==> src/rtl/can_pkg.sv <==
// ---------------------------------------------------------------------------
// can_pkg
// Shared CAN receiver definitions: default End-of-Frame length, bus level
// encodings and the state type of the EOF checker.
// ---------------------------------------------------------------------------
package can_pkg;

  localparam int unsigned EOF_LEN_DEFAULT = 7;

  localparam logic CAN_DOMINANT  = 1'b0;
  localparam logic CAN_RECESSIVE = 1'b1;

  typedef enum logic {
    IDLE  = 1'b0,
    CHECK = 1'b1
  } eof_state_t;

endpackage : can_pkg

==> src/rtl/eof_bit_counter.sv <==
// ---------------------------------------------------------------------------
// eof_bit_counter
// Loadable 4-bit up-counter tracking the EOF bit index (0..LAST). Wraps to
// zero after reaching LAST so it is ready for the next field.
// Ports:
//   SP     in  sample-point clock, rising edge active
//   reset  in  synchronous active-high reset (count -> 0)
//   load   in  restart the count at 0 (arming edge)
//   enable in  advance the count by one bit
//   tc     out terminal count, high while the count equals LAST
// ---------------------------------------------------------------------------
module eof_bit_counter #(
  parameter int unsigned LAST = 6
) (
  input  logic SP,
  input  logic reset,
  input  logic load,
  input  logic enable,
  output logic tc
);

  localparam logic [3:0] LAST_CNT = 4'(LAST);

  logic [3:0] cnt;

  assign tc = (cnt == LAST_CNT);

  // Bit index register: reset, load, then count with wrap at LAST.
  always_ff @(posedge SP) begin
    if (reset) begin
      cnt <= 4'd0;
    end else if (load) begin
      cnt <= 4'd0;
    end else if (enable) begin
      if (tc) begin
        cnt <= 4'd0;
      end else begin
        cnt <= cnt + 4'd1;
      end
    end else begin
      cnt <= cnt;
    end
  end

endmodule : eof_bit_counter

==> src/rtl/eof_error_block.sv <==
// ---------------------------------------------------------------------------
// eof_error_block
// CAN receiver End-of-Frame checker. Armed by EOF_Flag on the bit before the
// EOF field, it samples RX on each of the following EOF_LEN sample points and
// sets the sticky EOF_Error if a checked bit is dominant.
// Ports:
//   SP        in  sample-point clock, rising edge active
//   reset     in  synchronous active-high reset
//   RX        in  received bus bit (1 recessive, 0 dominant)
//   EOF_Flag  in  one-cycle arm pulse, bit preceding the first EOF bit
//   EOF_Error out registered sticky error flag
// Parameters:
//   EOF_LEN   number of EOF bits in the window (2..15)
// Configuration macro:
//   EOF_LAST_BIT_OVERLOAD_EN  when defined the last EOF bit is not checked
//                             (a dominant level there is an overload
//                             condition handled elsewhere).
// ---------------------------------------------------------------------------
module eof_error_block
  import can_pkg::*;
#(
  parameter int unsigned EOF_LEN = EOF_LEN_DEFAULT
) (
  input  logic SP,
  input  logic reset,
  input  logic RX,
  input  logic EOF_Flag,
  output logic EOF_Error
);

  eof_state_t state;
  logic       last_bit;     // current sample is EOF bit EOF_LEN
  logic       bit_checked;  // current sample contributes to the error
  logic       cnt_enable;

  // Count only while checking; the arming edge reloads instead.
  assign cnt_enable = (state == CHECK) && !EOF_Flag;

  eof_bit_counter #(
    .LAST (EOF_LEN - 1)
  ) u_bit_counter (
    .SP     (SP),
    .reset  (reset),
    .load   (EOF_Flag),
    .enable (cnt_enable),
    .tc     (last_bit)
  );

`ifdef EOF_LAST_BIT_OVERLOAD_EN
  // The final EOF bit is excluded from the check.
  always_comb begin
    bit_checked = 1'b0;
    if (last_bit) begin
      bit_checked = 1'b0;
    end else begin
      bit_checked = 1'b1;
    end
  end
`else
  // Every EOF bit is checked.
  always_comb begin
    bit_checked = 1'b1;
  end
`endif

  // Checker FSM and sticky error register; priority reset > arm > check.
  always_ff @(posedge SP) begin
    if (reset) begin
      state     <= IDLE;
      EOF_Error <= 1'b0;
    end else if (EOF_Flag) begin
      state     <= CHECK;
      EOF_Error <= 1'b0;
    end else begin
      case (state)
        IDLE: begin
          state     <= IDLE;
          EOF_Error <= EOF_Error;
        end
        CHECK: begin
          if (bit_checked && (RX == CAN_DOMINANT)) begin
            EOF_Error <= 1'b1;
          end else begin
            EOF_Error <= EOF_Error;
          end
          if (last_bit) begin
            state <= IDLE;
          end else begin
            state <= CHECK;
          end
        end
        default: begin
          state     <= IDLE;
          EOF_Error <= EOF_Error;
        end
      endcase
    end
  end

endmodule : eof_error_block

==> config.mk <==
export PLATFORM = ihp-sg13g2
export DESIGN_NAME = eof_error_block
export DESIGN_NICKNAME = d
export VERILOG_FILES = /design/src/rtl/can_pkg.sv /design/src/rtl/eof_bit_counter.sv /design/src/rtl/eof_error_block.sv
export SDC_FILE = /design/constraint.sdc
export NUM_CORES = 1
export LEC_CHECK = 0
export BUFFER_PORTS_ARGS = -buffer_cell sg13g2_buf_2
export CORE_AREA = 30 30 93 96
export CTS_BUF_LIST = sg13g2_buf_2
export DETAILED_ROUTE_END_ITERATION = 8
export DIE_AREA = 0 0 123 126
export GPL_TIMING_DRIVEN = 1
export HOLD_SLACK_MARGIN = 0.05
export PLACE_DENSITY_LB_ADDON = 0.15
export SLEW_MARGIN = 20
export SYNTH_ARGS = -nofsm -noshare
export SYNTH_HDL_FRONTEND = slang
export SYNTH_SLANG_ARGS = --single-unit
==> constraint.sdc <==
create_clock -name SP -period 1 [get_ports SP]
set_input_delay 0.05 -clock SP [delete_from_list [all_inputs] [get_ports SP]]
set_output_delay 0.05 -clock SP [all_outputs]
set_load 0.01 [all_outputs]
==> results.md, run 1 <==
- Core Area: 4010 um2
- Hold Fails Final Rpt: 0
- H-tree depth: 1
- Worst R2R Start: state$_SDFF_PP0_
- Combinational power share: 5.2%
- Hold_sp: EOF_Flag
- Sequential share of the synthesized area: 52.1%
- Count of clock tree sinks: 6
- HP Class: in2reg
- Psw: 0.0717 mW
- Chip height: 126 um
- DR WL Metal4: 0 um
- Avg Cell Area, Syn: 15.7 um2
- Register-to-Register Path Depth: 3
- Area Growth Syn to Fin: 19.0%
- Tot GR Track Use: 1.03%
- 1st-iter DRT viols: 2
- Synth unique cells: 17
- Detailed Routing Iterations Pass 1: 2
- Setup Crit Path Kind: in2reg
- Via count: 242
- Sw Ratio: 15.1%
- Gr ovfl total: 0
- Vias in the first global route: 258
- Clk slew on worst S/H paths: 40 ps
- Synth Cell Area: 564 um2
- Die X: 123 um
- DRT Metal2 WL: 531 um
- CTS root buf: buf_2
- Setup slack, reg-to-reg: 200 ps
- Top cells by area, synth: dfrbpq_1, a21oi_1, nor2_1, inv_1, nand2b_1
- Hold path endpoint: state$_SDFF_PP0_
- Int Pwr: 0.402 mW
- Final setup vio count: 0
- Static leakage: 208 nW
- Port buffer count: 4
- Yosys warning total: 1
- Worst hold stages: 3
- Pwr Density: 706 nW/um2
- Num rows: 17
- Starting Density: 14.1%
- First-pass GRT wire length: 1530 um
- FF/Latch Area: 294 um2
- WL Metal3: 425 um
- Num ports: 5
- DIE AREA: 15500 um2
- RR Endpoint: u_bit_counter.cnt[3]$_SDFFE_PP0P_
- Initial antenna violation count: 0
- Multi-input logic area: 227 um2
- Nets: 54
- Max Cap Violations: 0
- Routed WL: 957 um
- Largest net degree at the start of global routing: 7
- Tmin final: 822 ps
- Worst IR Drop VDD: 1.52 mV
- Yosys top cell by area: dfrbpq_1
- Final slew viol count: 0
- DR WL/cell: 19.9 um
- Crit end category: flip-flop
- Clock latency on the worst-skew pair: 140 ps
- Worst-margin pin slew: 122 ps
- Fmax: 1.22 GHz
- DP Wirelength: 780 um
- Final Total Pwr: 0.474 mW
- RSZ-0062 raised after global routing: false
- TritonCTS buffer count: 3
- # Taps: 0
- Setup tns final: 0 ps
- Remaining DRCs: 0
- Max-fanout violation count: 0
- Share of layout cells above drive strength 1: 18.8%
- Part of the power in registers: 70.7%
- Critical path required time: 1000 ps
- Clock Tree Buf Depth: 2
- Mapped Cells: 36
- Max-Slew Margin vs Limit: 95.1%
- Routability cong.: 0.466
- Skew final: 2.29 ps
- Status: finished, final reports clean
- Worst Path Max Fanout: 6
- CTS tree: done
- CP startpoint kind: input pin
- WP data arrival: 820 ps
- Via density per instance: 5.04
- Diodes inserted: 0
- Post-synth top area share: 52.1%
- Clk pwr share: 24.1%
- Antenna Nets Post-Route: 0
- Fill count: 303
- Period utilization: 82.2%
- #FFs+latches synth: 6
[logic make-up (layout without fill, tap and decap cells)]
family / Yosys count / after routing / share of synthesized area [%]
AO/OA/AOI/OAI: 7 / 7 / 11.3
XOR/XNOR: 1 / 1 / 2.57
buffers and inverters: 6 / 13 / 6.43
flip-flops: 6 / 6 / 52.1
multiplexers: 1 / 1 / 3.22
other: 1 / 6 / 1.29
AND/OR/NAND/NOR: 14 / 14 / 23.2
[registers in the layout, indices dropped and copies added (netlist names)]
signal,cells
u_bit_counter.cnt,4
EOF_Error,1
state,1
[what timing repair did]
| action | in CTS | in global routing |
|---|---|---|
| setup buffers | 0 | 0 |
| endpoints found under the hold margin | 1 | 0 |
| gates resized for setup | 0 | 0 |
| hold buffers | 1 | 0 |
[layer usage]
layer / vias to the layer above / GRT usage, % / share of wire [%]
Metal4: 0 / 0 / 0
Metal1: 137 / - / -
Metal3: 0 / 1.71 / 44
Metal5: - / 0 / 0
Metal2: 105 / 2.51 / 55
[Yosys cell counts (all sizes together)]
cell type	number
and2	1
nor2	4
nor2b	2
and3	1
nand2b	3
xor2	1
or2	1
inv	5
tiehi	1
buf	1
mux2	1
dfrbpq	6
a21oi	5
nor3	1
nor4	1
o21ai	2
[layout make-up]
class,count,area share (%)
flip-flops and latches,6,43.8
multi-input cells,23,33.8
repair buffers,5,7.84
tie cells,6,6.49
clock buffers,3,4.05
inverters,5,4.05
[per-stage QoR]
step,cells,cell area [um2],worst slack [ps],hold slack [ps],util [%]
floorplan,41,601,261,103,-
global placement,44,628,226,183,15.7
finish,48,671,178,90.9,16.7
global route,48,671,115,99.6,16.7
CTS,48,671,170,95.7,16.7
detailed placement,44,628,211,184,15.7
[power by group through the flow]
stage / sequential [mW] / combinational [mW] / clock, mW
floorplan: 0.338 / 0.0152 / 0
detailed placement: 0.339 / 0.0228 / 0
global placement: 0.339 / 0.0232 / 0
global route: 0.335 / 0.0281 / 0.129
CTS: 0.335 / 0.0253 / 0.119
finish: 0.335 / 0.0248 / 0.114
[critical path, cell delays in order]
cell           delay [ps]
dlygate4sd3_1         360
buf_2                  80
or2_1                 170
nor4_1                170
[how the worst max path moves through the flow]
stage / slack [ps] / start / to
5_1_grt: 110 / reset / u_bit_counter.cnt[2]$_SDFFE_PP0P_
2_1_floorplan: 260 / state$_SDFF_PP0_ / u_bit_counter.cnt[3]$_SDFFE_PP0P_
6_report: 180 / reset / u_bit_counter.cnt[2]$_SDFFE_PP0P_
3_3_place_gp: 230 / state$_SDFF_PP0_ / u_bit_counter.cnt[3]$_SDFFE_PP0P_
3_5_place_dp: 210 / state$_SDFF_PP0_ / u_bit_counter.cnt[3]$_SDFFE_PP0P_
4_1_cts: 170 / reset / u_bit_counter.cnt[2]$_SDFFE_PP0P_
[layout by cell type, fill, tap and decap left out, drive strengths merged]
cell type	count
nor2	4
o21ai	2
dfrbpq	6
nand2b	3
or2	1
buf	7
a21oi	5
inv	5
tiehi	6
mux2	1
nor4	1
and2	1
nor3	1
dlygate4sd3	1
xor2	1
and3	1
nor2b	2
Power figures use the tool's default switching activity.
==> inputs of run 2 (changes only) <==
==> constraint.sdc (replaced) <==
create_clock -name SP -period 0.8 [get_ports SP]
set_input_delay 0.04 -clock SP [delete_from_list [all_inputs] [get_ports SP]]
set_output_delay 0.04 -clock SP [all_outputs]
set_load 0.01 [all_outputs]
==> results.md, run 2 (synthesis gave the netlist of run 1 again) <==
- Top flop regs: u_bit_counter.cnt: 4 flops, EOF_Error: 1 flops, state: 1 flops
- Remaining DRCs: 0 (unchanged)
- Top reg by flops: u_bit_counter.cnt
- Hold path endpoint: state$_SDFF_PP0_
- Worst R2R Start: u_bit_counter.cnt[1]$_SDFFE_PP0P_
- Routed WL: 1030 um (+7.9%)
- Max Cap Violations: 0 (unchanged)
- Pwr Density: 860 nW/um2 (+22%)
- Uppermost layer routed: Metal3
- Vias in the first global route: 241 (-6.6%)
- Status: finished, final reports clean
- Detailed Routing Iterations Pass 1: 2 (unchanged)
- Dpl cell area: 635 um2 (+1.2%)
- TritonCTS buffer count: 3 (unchanged)
- Clock Tree Buf Depth: 2 (unchanged)
- Part of the power in registers: 69.3% (-1.4 points)
- Largest net degree at the start of global routing: 7 (unchanged)
- Worst hold stages: 3 (unchanged)
- CP max stage delay: 360 ps (about the same)
- Max reg flops: 4 (unchanged)
- Clock latency on the worst-skew pair: 150 ps (about the same)
- Initial antenna violation count: 0 (unchanged)
- Combinational power share: 6.0% (+0.8 points)
- Worst IR Drop VDD: 1.95 mV (+28%)
- Crit end category: flip-flop
- Psw: 0.0963 mW (+34%)
- Tot GR Track Use: 1.05% (+0.019 points)
- Setup tns final: 0 ps (unchanged)
- Setup Crit Path Kind: in2reg
- RR Endpoint: u_bit_counter.cnt[3]$_SDFFE_PP0P_
- Die X: 123 um (unchanged)
- Count of clock tree sinks: 6 (unchanged)
- CP max-delay cell: dlygate4sd3_1
- Tmin final: 779 ps
- Crit path from: reset
- Fmax: 1.28 GHz
- Period utilization: 97.3%
- DIE AREA: 15500 um2 (unchanged)
- DP Wirelength: 791 um (+1.4%)
- Final Total Pwr: 0.601 mW (+27%)
- Antenna Nets Post-Route: 0 (unchanged)
- Clk slew on worst S/H paths: 40 ps (about the same)
- Setup slack, reg-to-reg: 70 ps (-130 ps)
- DR WL Metal4: 0 um (unchanged)
- Kind of cell adding the most delay to the critical path: buffers and inverters
- CTS root buf: buf_2
- Diodes inserted: 0 (unchanged)
- Register-to-Register Path Depth: 3 (unchanged)
- Final Instance Area: 699 um2 (+4.1%)
- Hold_sp: EOF_Flag
- Num rows: 17 (unchanged)
- Share of layout cells above drive strength 1: 22.0% (+3.3 points)
- Critical Path, Cell by Cell: dlygate4sd3_1 -> buf_2 -> or2_2 -> nor2_1 -> mux2_1
- Nets: 56 (+3.7%)
- Worst-margin pin slew: 131 ps (+8.88 ps)
- Final slew viol count: 0 (unchanged)
- RSZ-0062 raised after global routing: false
- Chip height: 126 um (unchanged)
- H-tree depth: 1 (unchanged)
- Clk pwr share: 24.7% (+0.6 points)
- Int Pwr: 0.504 mW (+25%)
- Core Area: 4010 um2 (unchanged)
- Area Growth Syn to Fin: 23.8%
- First-pass GRT wire length: 1510 um (-0.92%)
- DRT Metal2 WL: 597 um (+12%)
- # Taps: 0 (unchanged)
- Via count: 254 (+5.0%)
- HP Class: in2reg
- Most frequent cells in the layout: buf_2, dfrbpq_1, tiehi
- Hold Fails Final Rpt: 0 (unchanged)
- WP buf/inv: 2 (unchanged)
- Max-Slew Margin vs Limit: 94.8% (-0.35 points)
- Routability cong.: 0.465 (-0.11%)
- DR WL/cell: 20.7 um (+3.6%)
- Commonest non-fill, non-tap cell in the layout: buf_2
- Via density per instance: 5.08 (+0.76%)
- Critical path required time: 830 ps (-170 ps)
- Final setup vio count: 0 (unchanged)
- Static leakage: 207 nW (-0.39%)
- Skew final: 4.61 ps (+2.32 ps)
- Worst Path Max Fanout: 6 (unchanged)
- WL Metal3: 435 um (+2.4%)
- Final core occ: 17.4% (+0.68 points)
- 1st-iter DRT viols: 7 (+5)
- Port buffer count: 4 (unchanged)
- Sw Ratio: 16.0% (+0.91 points)
- Starting Density: 14.1% (unchanged)
- CTS tree: done
- Num ports: 5 (unchanged)
- CP startpoint kind: input pin
- WP data arrival: 810 ps (about the same)
- Gr ovfl total: 0 (unchanged)
- Max-fanout violation count: 0 (unchanged)
==> run 2: changes by cell type in the layout (fill, tap and decap cells not counted), sizes merged <==
cell and delta:
buf +2
==> run 2: repair_timing <==
| item | 4_1_cts | 5_1_grt |
|---|---|---|
| hold buffers | 1 | 0 |
| hold endpoints to repair | 1 | 0 |
| setup endpoints to repair | 0 | 2 |
| setup buffers | 0 | 1 |
| resized for setup | 0 | 2 |
==> run 2: worst reg2reg max path, stage by stage (launching register included) <==
cell and delay (ps):
dfrbpq_1 210, nor2b_2 120, and3_1 140, mux2_1 160
==> run 2: stage by stage <==
step | worst slack, ps | hold slack (ps) | cells
finish | 21.3 | 82.6 | 50
global route | 6.42 | 84.0 | 50
CTS | 13.2 | 82.1 | 49
detailed placement | 57.3 | 173 | 45
global placement | 53.7 | 167 | 45
floorplan | 60.7 | 92.7 | 41
==> run 2: worst max-delay path by stage <==
| stage | endpoint | slack, ps | depth (start not counted) |
|---|---|---|---|
| 2_1_floorplan | u_bit_counter.cnt[3]$_SDFFE_PP0P_ | 60 | 3 |
| 3_3_place_gp | u_bit_counter.cnt[3]$_SDFFE_PP0P_ | 50 | 3 |
| 3_5_place_dp | u_bit_counter.cnt[3]$_SDFFE_PP0P_ | 60 | 3 |
| 4_1_cts | u_bit_counter.cnt[3]$_SDFFE_PP0P_ | 10 | 5 |
| 5_1_grt | u_bit_counter.cnt[3]$_SDFFE_PP0P_ | 6 | 5 |
| 6_report | u_bit_counter.cnt[3]$_SDFFE_PP0P_ | 20 | 5 |
==> run 2: cell type report <==
class / instances / area [um2]
repair buffers: 7 / 67.1
clock buffers: 3 / 27.2
flip-flops and latches: 6 / 294
fillers: 298 / 3310
inverters: 5 / 27.2
tie cells: 6 / 43.5
multi-input cells: 23 / 240
==> run 2: power groups by stage <==
stage               logic, mW  registers (mW)  clock network, mW
global placement       0.0325           0.421                  0
detailed placement     0.0327           0.421                  0
CTS                    0.0356           0.416              0.158
global route           0.0411           0.416              0.170
floorplan              0.0190           0.423                  0
finish                 0.0363           0.416              0.148
==> run 2: metal layers <==
layer,global-route usage [%],vias up
Metal5,0,-
Metal4,0,0
Metal3,1.49,0
Metal2,2.90,113
Metal1,-,141
==> inputs of run 3 (changes only) <==
--- a/config.mk
+++ b/config.mk
@@ -5,11 +5,12 @@
 export SDC_FILE = /design/constraint.sdc
 export NUM_CORES = 1
 export LEC_CHECK = 0
+export ABC_AREA = 1
 export BUFFER_PORTS_ARGS = -buffer_cell sg13g2_buf_2
-export CORE_AREA = 30 30 93 96
+export CORE_AREA = 18 18 81 84
 export CTS_BUF_LIST = sg13g2_buf_2
 export DETAILED_ROUTE_END_ITERATION = 8
-export DIE_AREA = 0 0 123 126
+export DIE_AREA = 0 0 99 102
 export GPL_TIMING_DRIVEN = 1
 export HOLD_SLACK_MARGIN = 0.05
 export PLACE_DENSITY_LB_ADDON = 0.15
==> constraint.sdc (replaced) <==
create_clock -name SP -period 0.8 [get_ports SP]
set_input_delay 0.04 -clock SP [delete_from_list [all_inputs] [get_ports SP]]
set_output_delay 0.04 -clock SP [all_outputs]
set_load 0.05 [all_outputs]
==> results.md, run 3 <==
- Yosys top cell by area: dfrbpq_1
- Gr ovfl total: 0 (unchanged)
- Diodes inserted: 0 (unchanged)
- Status: finished, final reports clean
- FF/Latch Area: 294 um2 (unchanged)
- Top reg by flops: u_bit_counter.cnt
- Core Area: 4010 um2 (unchanged)
- Max-fanout violation count: 0 (unchanged)
- Area Growth Syn to Fin: 19.6%
- Final setup vio count: 0 (unchanged)
- Initial antenna violation count: 0 (unchanged)
- Remaining DRCs: 0 (unchanged)
- 1st-iter DRT viols: 3 (-4)
- Yosys warning total: 1 (unchanged)
- First-pass GRT wire length: 1570 um (+3.8%)
- Largest net degree at the start of global routing: 5 (-2)
- Fmax: 1.50 GHz (+17%)
- Share of layout cells above drive strength 1: 30.2% (+8.2 points)
- Multi-input logic area: 250 um2 (+4.5%)
- Post-CTS Setup Repair Bufs: 0 (unchanged)
- H-tree depth: 1 (unchanged)
- Max-Slew Margin vs Limit: 93.8% (-1.0 points)
- Hold Fails Final Rpt: 0 (unchanged)
- DR WL/cell: 16.5 um (-20%)
- #FFs+latches synth: 6 (unchanged)
- Num rows: 17 (unchanged)
- Post-synth top area share: 49.7% (-2.4 points)
- Hold Slack: 74.4 ps (-8.16 ps)
- Starting Density: 14.8% (+0.68 points)
- Routed WL: 875 um (-15%)
- Skew final: 2.33 ps (-2.27 ps)
- WP data arrival: 690 ps (-120 ps)
- Max Cap Violations: 0 (unchanged)
- Max reg flops: 4 (unchanged)
- Routability cong.: 0.470 (+0.95%)
- Most frequent cells in the layout: nand2_1, buf_2, dfrbpq_1, tiehi, nor2_1
- TritonCTS buffer count: 3 (unchanged)
- Via density per instance: 4.87 (-4.2%)
- Tmin final: 666 ps (-113 ps)
- Sequential share of the synthesized area: 49.7% (-2.4 points)
- Vias in the first global route: 284 (+18%)
- Setup Crit Path Kind: reg2reg
- Final slew viol count: 0 (unchanged)
- HP Class: in2reg
- Pwr Density: 839 nW/um2 (-2.4%)
- Fill count: 304 (+2.0%)
- Period utilization: 83.2% (-14 points)
- Chip height: 102 um (-19%)
- Final core occ: 17.6% (+0.23 points)
- Setup tns final: 0 ps (unchanged)
- Static leakage: 205 nW (-1.0%)
- Ys flop type: dfrbpq_1
- Count leader, synth: nand2_1
- Synth unique cells: 16 (-1)
- Detailed Routing Iterations Pass 1: 2 (unchanged)
- Worst-margin pin slew: 156 ps (+25.6 ps)
- CTS root buf: buf_2
- Critical path required time: 830 ps (about the same)
- Count of clock tree sinks: 6 (unchanged)
- Synth top cells by count: nand2_1, dfrbpq_1, nor2_1, inv_1
- Crit end category: flip-flop
- Mapped Cells: 40 (+11%)
- Die X: 99 um (-20%)
- Synth Cell Area: 591 um2 (+4.8%)
- CP startpoint kind: flip-flop
- CTS tree: done
- Top cells by area, synth: dfrbpq_1, nand2_1, nor2b_2, nor2_1, nand2_2
- DIE AREA: 10100 um2 (-35%)
- # Taps: 0 (unchanged)
- Num ports: 5 (unchanged)
- Antenna Nets Post-Route: 0 (unchanged)
- DP Wirelength: 711 um (-10%)
- Port buffer count: 4 (unchanged)
- Worst IR Drop VDD: 4.01 mV (+110%)
- Worst Path Max Fanout: 4 (-2)
- Clock latency on the worst-skew pair: 140 ps (about the same)
- Clock Tree Buf Depth: 2 (unchanged)
- Tot GR Track Use: 1.61% (+0.56 points)
- Nets: 59 (+5.4%)
- Avg Cell Area, Syn: 14.8 um2 (-5.7%)
- RSZ-0062 raised after global routing: false
- Top flop regs: u_bit_counter.cnt: 4 flops, EOF_Error: 1 flops, state: 1 flops
- Via count: 258 (+1.6%)
- Setup slack, reg-to-reg: 130 ps (+60 ps)
- Clk slew on worst S/H paths: 40 ps (about the same)
## run 3: final timing paths
check | cells past startpoint | end | from
worst max-delay path | 5 | u_bit_counter.cnt[3]$_SDFFE_PP0P_ | state$_SDFF_PP0_
worst min-delay path | 3 | state$_SDFF_PP0_ | EOF_Flag
worst max register to register | 5 | u_bit_counter.cnt[3]$_SDFFE_PP0P_ | state$_SDFF_PP0_
worst min register to register | 2 | EOF_Error$_SDFFE_PP0P_ | EOF_Error$_SDFFE_PP0P_
## run 3: through the flow
stage	cells	total power, mW	setup slack, ps	area, um2
5_1_grt	53	0.625	61.9	708
2_1_floorplan	45	0.441	197	628
3_3_place_gp	49	0.452	136	664
3_5_place_dp	49	0.452	139	664
4_1_cts	53	0.603	121	708
6_report	53	0.594	134	708
## run 3: repair_timing
| item | in CTS | in global routing |
|---|---|---|
| hold endpoints to repair | 1 | 0 |
| resized for setup | 0 | 0 |
| hold buffers | 1 | 0 |
## run 3: cell type report
| type | instances | area share (%) |
|---|---|---|
| Clock buffer | 3 | 3.85 |
| Inverter | 6 | 5.64 |
| Multi-Input combinational cell | 27 | 35.4 |
| Sequential cell | 6 | 41.5 |
| Tie cell | 6 | 6.15 |
| Timing Repair Buffer | 5 | 7.44 |
## run 3: report_power, final
part           total [mW]  internal, mW  switching (mW)
registers           0.415         0.412         0.00355
logic              0.0340        0.0146          0.0193
clock network       0.144        0.0737          0.0705
## run 3: cells by family (layout without fill, tap and decap cells)
| logic type | after synthesis | in the layout | share of synthesized area, % |
|---|---|---|---|
| AOI/OAI and AO/OA | 3 | 3 | 4.60 |
| xor gates and xnor gates | 1 | 1 | 2.45 |
| buffers and inverters | 6 | 14 | 6.75 |
| DFF | 6 | 6 | 49.7 |
| other | 1 | 6 | 1.23 |
| and+or+nand+nor | 23 | 23 | 35.3 |
## run 3: per-layer routing
| layer | global-route usage [%] | routed length [um] | vias to the layer above |
|---|---|---|---|
| Metal1 | - | - | 145 |
| Metal2 | 3.57 | 442 | 113 |
| Metal3 | 2.90 | 433 | 0 |
| Metal4 | 0 | 0 | 0 |
| Metal5 | 0 | 0 | - |
## run 3: critical path: stages (launching register included)
cell	delay, ps
dfrbpq_1	220
nand2_2	90
inv_2	50
nand2_2	60
nand2b_2	30
nor2b_2	90
